**src/rtl/truth_table_sweeper.sv**
```systemverilog
// Drives all eight input vectors onto a 3-input gate and records its response as an
// 8-bit truth-table code (vector 000 in the MSB), then compares it with a golden code.
//
// state  | meaning
// IDLE   | waiting for start, vector outputs parked at 000
// DRIVE  | holding vector idx on the gate for SETTLE cycles
// SAMPLE | one cycle: gate response written into table bit (7 - idx)
// DONE   | result valid and frozen until table_ack
module truth_table_sweeper #(
  parameter int unsigned SETTLE = 2
) (
  input  logic       clk,
  input  logic       reset,
  input  logic       start,
  input  logic [7:0] expect_code,
  output logic       in1,
  output logic       in2,
  output logic       in3,
  input  logic       out,
  output logic       busy,
  output logic       table_valid,
  output logic [7:0] table_code,
  output logic       match,
  input  logic       table_ack
);

  localparam logic [3:0] SETTLE_LD = 4'(SETTLE);

  typedef enum logic [1:0] {
    IDLE   = 2'd0,
    DRIVE  = 2'd1,
    SAMPLE = 2'd2,
    DONE   = 2'd3
  } state_t;

  state_t     state, state_n;
  logic [2:0] idx, idx_n;
  logic [3:0] settle_cnt, settle_cnt_n;
  logic [7:0] exp_q, exp_n;
  logic [7:0] table_n, table_upd;
  logic       match_n;

  always_ff @(posedge clk or posedge reset) begin
    if (reset) begin
      state      <= IDLE;
      idx        <= 3'd0;
      settle_cnt <= 4'd0;
      exp_q      <= 8'h00;
      table_code <= 8'h00;
      match      <= 1'b0;
    end else begin
      state      <= state_n;
      idx        <= idx_n;
      settle_cnt <= settle_cnt_n;
      exp_q      <= exp_n;
      table_code <= table_n;
      match      <= match_n;
    end
  end

  always_comb begin
    state_n      = state;
    idx_n        = idx;
    settle_cnt_n = settle_cnt;
    exp_n        = exp_q;
    table_n      = table_code;
    match_n      = match;
    table_upd    = table_code;
    table_upd[3'd7 - idx] = out;

    case (state)
      IDLE: begin
        if (start) begin
          exp_n        = expect_code;
          table_n      = 8'h00;
          match_n      = 1'b0;
          idx_n        = 3'd0;
          settle_cnt_n = SETTLE_LD;
          state_n      = DRIVE;
        end
      end
      DRIVE: begin
        settle_cnt_n = settle_cnt - 4'd1;
        if (settle_cnt == 4'd1) begin
          state_n = SAMPLE;
        end
      end
      SAMPLE: begin
        table_n = table_upd;
        if (idx == 3'd7) begin
          // compare against the completed code, including the bit written this cycle
          match_n = (table_upd == exp_q);
          idx_n   = 3'd0;
          state_n = DONE;
        end else begin
          idx_n        = idx + 3'd1;
          settle_cnt_n = SETTLE_LD;
          state_n      = DRIVE;
        end
      end
      DONE: begin
        if (table_ack) begin
          state_n = IDLE;
        end
      end
      default: state_n = IDLE;
    endcase
  end

  assign {in1, in2, in3} = idx;
  assign busy            = (state == DRIVE) || (state == SAMPLE);
  assign table_valid     = (state == DONE);

endmodule
```
**config.mk**
```make
export PLATFORM = ihp-sg13g2
export DESIGN_NAME = truth_table_sweeper
export DESIGN_NICKNAME = d
export VERILOG_FILES = /design/src/rtl/truth_table_sweeper.sv
export SDC_FILE = /design/constraint.sdc
export NUM_CORES = 1
export LEC_CHECK = 0
export ABC_AREA = 1
export BUFFER_PORTS_ARGS = -buffer_cell sg13g2_buf_1
export CAP_MARGIN = 10
export CORE_UTILIZATION = 55
export DETAILED_ROUTE_END_ITERATION = 16
export HOLD_SLACK_MARGIN = 0.06
export PLACE_DENSITY = 0.84
export SLEW_MARGIN = 20
export SYNTH_ARGS = -nofsm -noshare
export SYNTH_HDL_FRONTEND = slang
export SYNTH_SLANG_ARGS = --single-unit
```
**constraint.sdc**
```tcl
create_clock -name clk -period 1.02 [get_ports clk]
set_input_delay 0.102 -clock clk [delete_from_list [all_inputs] [get_ports clk]]
set_output_delay 0.102 -clock clk [all_outputs]
set_load 0.02 [all_outputs]
```
**Yosys cells after proc, flatten, opt, wreduce, memory -nomap -nowiden**

Index checks and enable logic that the tools add are counted.

- Bits in registers: 26
- Input port bits: 13
- Output and inout port bits: 14
- Word-level logic and storage cells: 51

- Add/sub/neg operators: 3
- Order comparisons: 2
- Equal/unequal tests: 11
- Muxes and demuxes: 19
- Reductions and logical operators: 10

Operators with widths:

| operator | count |
|---|---|
| $pmux W8 S2 | 1 |
| $pmux W4 S3 | 1 |
| $reduce_and A3 Y1 | 3 |
| $bwmux W8 | 1 |
| $eq A8 B8 Y1 | 1 |
| $mux W2 | 4 |
| $mux W4 | 2 |
| $mux W8 | 1 |
| $ne A2 B2 Y1 const B | 4 |
| $pmux W2 S4 | 1 |
| $mux W3 | 2 |
| $pmux W3 S2 | 1 |
| $eq A2 B2 Y1 const B | 2 |
| $eq A4 B1 Y1 const B | 1 |
| $lt A3 B4 Y1 const B | 1 |
| $reduce_and A2 Y1 | 2 |
| $sub A4 B1 Y4 const B | 1 |
| $add A3 B1 Y3 const B | 1 |
| $demux W1 S3 | 1 |
| $eq A3 B3 Y1 const B | 1 |
| $ge A3 B1 Y1 const B | 1 |
| $mux W1 | 3 |
| $reduce_bool A3 Y1 | 1 |
| $sub A3 B3 Y3 const A | 1 |
| 7 further kinds | 7 |

**Depth between registers and ports, before layout**

Gate-level depths: netlist (run 1).

- Depth in word-level cells: 9
- Gate-level depth with buffers: 11
- Mapped depth without buffers: 10

**Worst setup path before layout (run 1)**

No wires, ideal clock.

- Kind: register -> register
- Start point: register idx[0]
- End point: register match
- Setup time: 118 ps
- Data arrival time: 899 ps
- Data required time: 902 ps
- Setup slack: 3 ps
- Stages on the path, launching flop included: 10
- Path buffers: 1
- Period minus slack after synthesis: 1017 ps
- Cell sequence: dfrbpq_1 buf_16 nand2_2 nor2_2 nand2_2 nand2_2 nand2_2 nor3_2 nand3_1 nand2_1

- Longest elaborated chain between the ends: 9
- Elaborated cells between the ends (all ways): 13
- Those cells by class: add/sub (1); order compare (2); eq/ne (3); mux (5); reduce/logical (2)

RTL lines:

| item | line | text |
|---|---|---|
| start: declaration | 37 | `logic [2:0] idx, idx_n;` |
| start signal: assignment | 53 | `idx <= idx_n;` |
| $sub A3 B3 Y3 | 69 | `table_upd[3'd7 - idx] = out;` |
| $lt A3 B4 Y1 (not written as such) / $ge A3 B1 Y1 (equally long branches) | 69 |  |
| $logic_and A1 B1 Y1 (not written as such) | 69 |  |
| $mux W1 (not written as such) | 69 |  |
| $demux W1 S3 | 69 |  |
| $bwmux W8 | 69 |  |
| $eq A8 B8 Y1 | 92 | `match_n = (table_upd == exp_q);` |
| $mux W1 | 90 | `if (idx == 3'd7) begin` |
| $pmux W1 S2 | 71 | `case (state)` |
| end signal: assignment | 57 | `match <= match_n;` |
| end: declaration | 23 | `output logic match,` |

Several ways; a longest one is shown, not always the timed one. The select of a mux whose other input is x is not followed.
A chain may end at the register's enable or synchronous reset.

**Final worst setup path (run 1)**

- Start point: register idx[1]
- End point: register match

Same word-level chain as after synthesis.

==> results of run 1 <==
cells in the final DEF, fill, tap and decap left out:
master,n
a21oi_1,11
and2_1,1
buf_1,51
buf_2,7
buf_4,5
buf_8,3
dfrbpq_1,22
dfrbpq_2,4
inv_1,26
inv_2,3
mux2_1,4
nand2_1,36
nand2_2,12
nand2b_1,3
nand3_1,29
nand3b_1,1
nand4_1,1
nor2_1,15
nor2_2,5
nor2b_1,1
nor2b_2,1
nor3_1,2
nor3_2,2
o21ai_1,12
xnor2_1,3
sequential cells by signal (all words and copies together) (netlist names):
name,cells
idx,3
table_code,8
state,2
settle_cnt,4
exp_q,8
match,1
stage by stage:
step | instances | total power, W | setup WS (ps) | util | area, µm²
2_1_floorplan | 197 | 0.003077 | 2.693 | - | 2781
3_3_place_gp | 241 | 0.003389 | -0.4768 | 0.6432 | 3088
3_5_place_dp | 241 | 0.003431 | -32.06 | 0.6432 | 3088
4_1_cts | 253 | 0.003884 | 6.299 | 0.6704 | 3219
5_1_grt | 260 | 0.004239 | -116.0 | 0.6867 | 3297
6_report | 260 | 0.003985 | -21.85 | 0.6867 | 3297
power groups by stage:
stage          sequential, W  combinational, W  clock (W)
2_1_floorplan        0.00205           0.00103          0
3_3_place_gp         0.00204           0.00135          0
3_5_place_dp         0.00205           0.00139          0
4_1_cts              0.00204           0.00143   0.000416
5_1_grt              0.00207           0.00170   0.000462
6_report             0.00205           0.00153   0.000407
critical path, delay by kind of cell (launching register included):
kind                   cells  cell delay, ps
flip-flops                 1             230
AND/OR/NAND/NOR            9             610
buffers and inverters      1              90
worst min-delay path by stage:
| stage | start | endpoint | slack (ps) | cells past startpoint |
|---|---|---|---|---|
| 2_1_floorplan | expect_code[0] | exp_q[0] | 220 | 2 |
| 6_report | expect_code[6] | exp_q[6] | 80 | 3 |
| 3_5_place_dp | expect_code[1] | exp_q[1] | 280 | 3 |
| 5_1_grt | expect_code[1] | exp_q[1] | 70 | 3 |
| 3_3_place_gp | expect_code[6] | exp_q[6] | 280 | 3 |
| 4_1_cts | expect_code[1] | exp_q[1] | 70 | 3 |
layout make-up:
type / count / area, µm² / area share
Clock inverter: 2 / 10.89 / 0.003302
Inverter: 27 / 152.4 / 0.04623
Multi-Input combinational cell: 139 / 1276 / 0.3869
Sequential cell: 26 / 1281 / 0.3886
Timing Repair Buffer: 61 / 504.4 / 0.1530
Clock buffer: 5 / 72.58 / 0.02201
kinds of logic (layout without fill, tap and decap cells):
kind of cell              count (synthesis)  count (layout)  share of synthesized area
and+or+nand+nor                         109             109                     0.3327
buffers and inverters                    32              95                    0.09263
DFF                                      26              26                     0.4579
AOI/OAI and AO/OA                        23              23                    0.07502
muxes                                     4               4                    0.02609
xor gates and xnor gates                  3               3                    0.01566
repair_timing:
item,4_1_cts,5_1_grt
pin swaps,5,10
setup buffers,5,7
setup endpoints to repair,2,7
hold endpoints to repair,0,0
gates resized for setup,5,9
per-layer routing:
metal | track usage | vias up | routed length, µm
Metal3 | 0.1048 | 67 | 2263
Metal1 | - | 781 | -
Metal5 | 0 | - | 0
Metal2 | 0.1876 | 651 | 2855
Metal4 | 0.005699 | 0 | 378
==> results.yml, run 1 <==
power_and_ir_drop:
  power_density_nw_per_um2: 1209
  switchingPower_w: 0.001298
  power.share.sequential: 0.514
  p_int_w: 0.002687
  peakVddDrop_mv: 12.63
  p_leak_nw: 112.0
  power_frac_clock: 0.102
  pwr-share-comb: 0.384
  sw_frac_of_total: 0.3257
critical_path:
  max_stage_delay_ps: 230
  endpoint: "match"
  cpMostUsedCell: "nor2_1"
  slowest_stage: "dfrbpq_2"
  ff2ff_path_depth: 10
  worstPathRequired_ps: 1100
  startpoint_type: "register"
  crit_path_cell_trace: "buf_8 -> nor2_2 -> nand3_1 -> nand2_2 -> nor2_1 -> nor2_1 -> nand2_1 -> nor2_1 -> nand3_1 -> nand2_1"
  startpoint: "idx[1]"
  worst-setup-path-type: "reg2reg"
  end_kind: "register"
  rrSetupSlack_ps: -20
  r2r-start: "idx[1]"
  r2r_end: "match"
  cp_max_fo: 6
  arrival_ps: 1120
die:
  fp.dieW_um: 106.1
  pin_count: 27
  floorplan.rows: 18
  nWellTaps: 0
  die_area_um2: 11260
  core-area_um2: 4801
  start_util: 0.5794
  fp.dieH_um: 106.1
finish:
  syn2layout_area_growth_pct: 18.53
  drive_above_1_share: 0.1615
  finalNetCount: 273
  fill_cells: 234
  antennaDiodeCount: 0
routing:
  vias_per_cell: 5.765
  drc: 0
  drt-initial-drc-count: 115
  ant_nets: 0
  wl_per_cell_um: 21.14
  wl_mm: 5.497
  vias: 1499
  dr.pass1.iters: 4
yosys:
  synthesis.nets: 210
  ys_seq_area_frac: 0.4579
  yosys_warnings: 1
  yosysMostFrequentCell: "nand2_1"
  synth_area_leaders: "dfrbpq_1 (46%), nand2_1 (10%), nand3_1 (9.5%)"
  synth_area_um2: 2781
  yosysUniqueCellTypes: 23
  yosysTopAreaCellShare: 0.4579
  synth_top_cell_by_area: "dfrbpq_1"
  syn_area_per_cell_um2: 14.12
  synthCells: 197
  yosys-top-cells-count: "nand2_1 (40), nand3_1 (29), dfrbpq_1 (26)"
  synth-main-ff-cell: "dfrbpq_1"
  ys_seq_elements: 26
placed_design:
  gp_congestion: 0.4724
  dp_hpwl_mm: 4.048
  numPortBuffers: 26
grt:
  overflow: 0
  grt_pass1_vias: 1436
  antenna_found_initial: 0
  grt_pass1_wl_mm: 8.733
  gr-usage-all-layers: 0.07176
  grt_max_degree: 9
cts:
  root_buffer: "buf_4"
  cts_tree: "built"
  holdBufCountCts: 0
  clkTransAtPathRegs_ps: 50
  cts.sinks: 26
  cts_buffers: 5
  cts_buffer_depth: 2
  htree_levels: 2
  clk-insertion-delay-late_ps: 190
timing:
  fin_skew_ps: 4.744
  timing.fmax_mhz: 959.8
  min_period_over_period: 1.021
  hold_viol: 0
  worst_slack_ps: -21.85
  rsz0062_at_grt: "yes"
  drv_fanout: 0
  hold_ws_ps: 79.54
  slew_headroom: 0.9062
  setup-tns-final_ps: -21.85
  worstMarginPinSlew_ps: 235.3
  drv_slew: 0
  setup_viol: 1
  min_period_ps: 1042
outcome:
  outcome: "finished with violations"
  failed_checks: "setup timing"
flow_run:
  maxCapViolCount: 0
worst_hold_path:
  min_path_type: "in2reg"
(Power assumes the default switching activity.)
==> run 2, diff against run 1 <==
--- a/config.mk
+++ b/config.mk
@@ -12,6 +12,8 @@
 export DETAILED_ROUTE_END_ITERATION = 16
 export HOLD_SLACK_MARGIN = 0.06
 export PLACE_DENSITY = 0.84
+export RECOVER_POWER = 50
+export REMOVE_ABC_BUFFERS = 1
 export SLEW_MARGIN = 20
 export SYNTH_ARGS = -nofsm -noshare
 export SYNTH_HDL_FRONTEND = slang
==> run 2 against run 1 <==
Against the previous run:
- the run still ends with setup timing unresolved
- critical path depth fell by 1
- via count fell by 1.3%
- flip-flop and latch count is the same
- clock-buffer cell count stayed put
- non-clock buffer count increased by 7
- register-to-register slack lost 50 ps
- wire length decreased by 0.71%
- setup slack worse by 45 ps
- clock skew is 0.53 ps higher
- final area is 3.1% higher
- critical path type unchanged
- largest power group unchanged
- highest routed layer unchanged
==> results.yml, run 2 (same netlist as run 1, synthesis figures left out) <==
outcome:
  outcome: "finished with violations"
  failed_checks: "setup timing"
power_and_ir_drop:
  switchingPower_w: 0.001358
  p_int_w: 0.002764
  power_density_nw_per_um2: 1213
  power.share.sequential: 0.502
  sw_frac_of_total: 0.3295
  power_frac_clock: 0.098
  peakVddDrop_mv: 13.70
  total_power_w: 0.004123
  pwr-share-comb: 0.400
  p_leak_nw: 104.4
cts:
  htree_levels: 2
  cts_buffers: 5
  cts.sinks: 26
  cts_buffer_depth: 2
  cts_tree: "built"
  clkTransAtPathRegs_ps: 50
  clk-insertion-delay-late_ps: 190
  root_buffer: "buf_4"
routing:
  wl_metal2_mm: 3.074
  dr.pass1.iters: 4
  drt-initial-drc-count: 123
  top_layer: "Metal4"
  wl_per_cell_um: 20.44
  dr_wl_metal4_um: 258
  wl_metal3_mm: 2.126
  drc: 0
  ant_nets: 0
  vias: 1480
  vias_per_cell: 5.543
  wl_mm: 5.458
critical_path:
  slowest_stage: "dfrbpq_2"
  cp_max_fo: 8
  arrival_ps: 1170
  max_stage_delay_ps: 250
  r2r_end: "match"
  crit_path_cell_trace: "nand2_2 -> buf_1 -> nor3_1 -> nor3_1 -> nor2_2 -> nand2_2 -> nor2_2 -> nand3_1 -> nand2_1"
  r2r-start: "idx[1]"
  startpoint_type: "register"
  worst-setup-path-type: "reg2reg"
  rrSetupSlack_ps: -70
  worstPathRequired_ps: 1100
  ff2ff_path_depth: 9
  end_kind: "register"
timing:
  worstMarginPinSlew_ps: 231.2
  setup_viol: 1
  hold_viol: 0
  drv_fanout: 0
  min_period_ps: 1087
  min_period_over_period: 1.066
  drv_slew: 0
  rsz0062_at_grt: "yes"
  worst_slack_ps: -67.29
  slew_headroom: 0.9078
  timing.fmax_mhz: 919.7
  fin_skew_ps: 5.276
  hold_ws_ps: 74.45
grt:
  overflow: 0
  grt_pass1_vias: 1418
  antenna_found_initial: 0
  grt_max_degree: 9
  gr-usage-all-layers: 0.06987
  grt_pass1_wl_mm: 8.546
worst_hold_path:
  holdPathEnd: "exp_q[1]"
  hold_depth: 3
  min_path_type: "in2reg"
  hold_start: "expect_code[1]"
placed_design:
  gp_congestion: 0.4789
  post_dp_cell_area_um2: 3094
  numPortBuffers: 26
  dp_hpwl_mm: 4.080
die:
  pin_count: 27
  die_area_um2: 11260
  core-area_um2: 4801
  start_util: 0.5794
  floorplan.rows: 18
  fp.dieW_um: 106.1
  fp.dieH_um: 106.1
  nWellTaps: 0
finish:
  final_cell_mix: "buf_1 (58), nand2_1 (33), nand3_1 (29)"
  syn2layout_area_growth_pct: 22.18
  fin_area_um2: 3398
  largestRegisters: "exp_q x8, table_code x8, settle_cnt x4"
  drive_above_1_share: 0.1910
  finalNetCount: 280
  final_util: 0.7079
  antennaDiodeCount: 0
  layout_commonest_cell: "buf_1"
flow_run:
  maxCapViolCount: 0
[run 2: cell types whose count changed in the layout (fill, tap and decap cells not counted), sizes merged]
cell and change:
buf +7
[run 2: area by class of cell]
type                       count  area (µm²)
fill                         247        1403
inverter                      27       156.0
clock inverter                 2       10.89
timing repair buffer          68       569.7
sequential                    26        1283
clock buffer                   5       72.58
multi-input combinational    139        1306
[run 2: worst max path at each step]
| stage | start | end | slack (ps) | depth (start not counted) |
|---|---|---|---|---|
| after CTS | idx[2] | match | 1 | 9 |
| after floorplan | idx[2] | match | -30 | 8 |
| after global placement | idx[1] | match | -10 | 9 |
| final | idx[1] | match | -70 | 9 |
| after global routing | idx[1] | match | -160 | 9 |
| after detailed placement | idx[1] | match | -80 | 8 |
[run 2: metal layers]
layer,GRT usage,vias to the layer above
Metal1,-,799
Metal2,0.1828,632
Metal3,0.1019,49
Metal4,0.005699,0
Metal5,0,-
[run 2: what timing repair did]
| action | CTS | global route |
|---|---|---|
| hold endpoints to repair | 0 | 0 |
| hold buffers | 0 | 0 |
| setup buffers | 4 | 8 |
| pin swaps | 1 | 12 |
| gates resized for setup | 13 | 16 |
| gates cloned | 0 | 0 |
| setup endpoints to repair | 2 | 5 |
[run 2: power by group through the flow]
| stage | sequential [W] | combinational (W) | clock [W] |
|---|---|---|---|
| after global placement | 0.00204 | 0.00133 | 0 |
| final | 0.00207 | 0.00165 | 0.000403 |
| after floorplan | 0.00209 | 0.000853 | 0 |
| after global routing | 0.00210 | 0.00184 | 0.000452 |
| after detailed placement | 0.00205 | 0.00136 | 0 |
| after CTS | 0.00205 | 0.00146 | 0.000408 |
[run 2: metrics by stage]
step                TNS [ps]  std cells  worst slack, ps
floorplan             -34.73        192           -34.73
global placement      -11.96        248           -11.96
detailed placement    -84.90        248           -84.90
CTS                        0        259            1.151
global route          -205.5        267           -158.3
finish                -67.29        267           -67.29
[run 2: critical path: cells and delay by family (launching register included)]
family	cells	cell delay, ps
flip-flops	1	250
buffers and inverters	1	90
AND/OR/NAND/NOR	8	640
==> run 3, diff against run 2 <==
--- a/config.mk
+++ b/config.mk
@@ -5,7 +5,6 @@
 export SDC_FILE = /design/constraint.sdc
 export NUM_CORES = 1
 export LEC_CHECK = 0
-export ABC_AREA = 1
 export BUFFER_PORTS_ARGS = -buffer_cell sg13g2_buf_1
 export CAP_MARGIN = 10
 export CORE_UTILIZATION = 55
==> constraint.sdc (replaced) <==
create_clock -name clk -period 1.1 [get_ports clk]
set_input_delay 0.11 -clock clk [delete_from_list [all_inputs] [get_ports clk]]
set_output_delay 0.11 -clock clk [all_outputs]
set_load 0.02 [all_outputs]
==> run 3 against run 2 <==
Against the previous run:
- the flow now finishes without violations
- fmax up 3.8%
- total power down 2.4%
- die area shrank 0.57%
- register-to-register slack better by 120 ps
- utilization decreased by 5.1 points
- largest power group unchanged
==> results.yml, run 3 <==
finish:
  syn2layout_area_growth_pct: 13.55
  multi_input_area_um2: 1294
  final-seq-area_um2: 1281
  antennaDiodeCount: 0
  fill_cells: 251
  drive_above_1_share: 0.09390
  finalNetCount: 226
  largestRegisters: "exp_q x8, table_code x8, settle_cnt x4"
  final_cells: 213
  fin_area_um2: 3132
  layout_commonest_cell: "buf_1"
  final_cell_mix: "buf_1 (46), dfrbpq_1 (22), o21ai_1 (19)"
cts:
  cts_tree: "built"
  htree_levels: 2
  root_buffer: "buf_4"
  clk-insertion-delay-late_ps: 200
  cts.sinks: 26
  cts_buffer_depth: 2
  cts_buffers: 5
  holdBufCountCts: 0
  clkTransAtPathRegs_ps: 50
die:
  core-area_um2: 4768
  fp.dieW_um: 105.8
  die_area_um2: 11200
  fp.dieH_um: 105.8
  start_util: 0.5784
  pin_count: 27
  nWellTaps: 0
  floorplan.rows: 18
yosys:
  synth-main-ff-cell: "dfrbpq_1"
  yosysUniqueCellTypes: 27
  synth_area_leaders: "dfrbpq_1 (46%), mux2_1 (9.2%), o21ai_1 (6.3%)"
  yosysTopAreaCellShare: 0.4619
  yosys-top-cells-count: "dfrbpq_1 (26), o21ai_1 (19), mux2_1 (14)"
  yosysMostFrequentCell: "dfrbpq_1"
  ys_seq_area_frac: 0.4619
  synthCells: 164
  syn_area_per_cell_um2: 16.82
  yosys_warnings: 1
  synth_top_cell_by_area: "dfrbpq_1"
  synth_area_um2: 2758
  ys_seq_elements: 26
critical_path:
  cp_max_fo: 7
  worst-setup-path-type: "reg2reg"
  rrSetupSlack_ps: 50
  worstPathRequired_ps: 1170
  end_kind: "register"
  arrival_ps: 1120
  startpoint_type: "register"
timing:
  fin_skew_ps: 5.058
  drv_fanout: 0
  worst_slack_ps: 52.38
  worstMarginPinSlew_ps: 375.6
  timing.fmax_mhz: 954.5
  drv_slew: 0
  slew_headroom: 0.8502
  setup_viol: 0
  rsz0062_at_grt: "yes"
  min_period_over_period: 0.9524
  hold_viol: 0
  min_period_ps: 1048
routing:
  ant_nets: 0
  drt-initial-drc-count: 135
  drc: 0
  wl_mm: 5.374
  wl_per_cell_um: 25.23
  dr.pass1.iters: 4
  vias_per_cell: 6.418
  vias: 1367
grt:
  gr-usage-all-layers: 0.07045
  grt_max_degree: 9
  grt_pass1_vias: 1349
  overflow: 0
  grt_pass1_wl_mm: 8.481
  antenna_found_initial: 0
placed_design:
  gp_congestion: 0.4898
  dp_hpwl_mm: 4.103
  dp_cells: 205
  post_dp_cell_area_um2: 3026
  numPortBuffers: 26
  dp_slack_ps: 7.887
power_and_ir_drop:
  total_power_w: 0.004023
  peakVddDrop_mv: 8.307
  power_density_nw_per_um2: 1285
  p_leak_nw: 117.9
worst_hold_path:
  min_path_type: "in2reg"
flow_run:
  maxCapViolCount: 0
outcome:
  outcome: "finished, final reports clean"
[run 3: changes by cell type after synthesis, moves of 5 or more]
cell / before / now
buf_2: 0 / 5
nand2_1: 40 / 8
nor2_1: 17 / 8
nand2_2: 8 / 0
nand3_1: 29 / 2
nand2b_1: 3 / 9
mux2_1: 4 / 14
inv_1: 24 / 12
nor4_1: 0 / 5
o21ai_1: 12 / 19
xor2_1: 0 / 6
a22oi_1: 0 / 6
[run 3: worst paths after layout]
| check | depth (start not counted) | endpoint | startpoint |
|---|---|---|---|
| setup / recovery | 6 | match | idx[1] |
| max in group asynchronous | 4 | idx[1] | reset |
| min in group asynchronous | 2 | exp_q[5] | reset |
| hold / removal | 2 | exp_q[0] | expect_code[0] |
| setup reg to reg | 6 | match | idx[1] |
| hold reg to reg | 2 | table_code[0] | table_code[0] |
[run 3: layer usage]
layer,wire (µm),track usage,vias up
Metal5,0,0,-
Metal4,236,0,0
Metal3,2259,0.1013,46
Metal2,2878,0.1919,640
Metal1,-,-,681
[run 3: area by class of cell]
| cell class | instances | share of cell area |
|---|---|---|
| multi-input cells | 116 | 0.4131 |
| flip-flops and latches | 26 | 0.4090 |
| repair buffers | 52 | 0.1304 |
| clock buffers | 5 | 0.02318 |
| inverters | 12 | 0.02086 |
| clock inverters | 2 | 0.003476 |
[run 3: critical path, cell delays in order (launching register included)]
cell and delay [ps]:
dfrbpq_2 220, buf_2 120, nand3b_1 120, mux2_1 150
xor2_1 100, or3_1 130, o21ai_1 70
[run 3: cell families after synthesis]
| logic type | synth area share |
|---|---|
| xor gates and xnor gates | 0.05264 |
| AOI/OAI and AO/OA | 0.1249 |
| buffers and inverters | 0.07698 |
| muxes | 0.09211 |
| DFF | 0.4619 |
| and+or+nand+nor | 0.1915 |
[run 3: power breakdown]
group / total, W / internal (W) / switching (W)
clock network: 0.000383 / 0.000174 / 0.000209
registers: 0.00210 / 0.00182 / 0.000277
logic: 0.00154 / 0.000749 / 0.000794
total: 0.00402 / 0.00274 / 0.00128
[run 3: timing repair]
item,4_1_cts,5_1_grt
endpoints found under the hold margin,0,0
setup buffers,1,0
setup endpoints to repair,2,3
cloned,0,0
resized for setup,0,9
pin swaps,1,2
[run 3: stage by stage]
step | hold WS [ps] | setup TNS (ps) | utilization
after floorplan | 232.3 | -47.22 | -
after global placement | 284.7 | 0 | 0.6347
after detailed placement | 288.6 | 0 | 0.6347
after CTS | 88.71 | 0 | 0.6553
after global routing | 81.68 | -13.72 | 0.6568
final | 92.06 | 0 | 0.6568
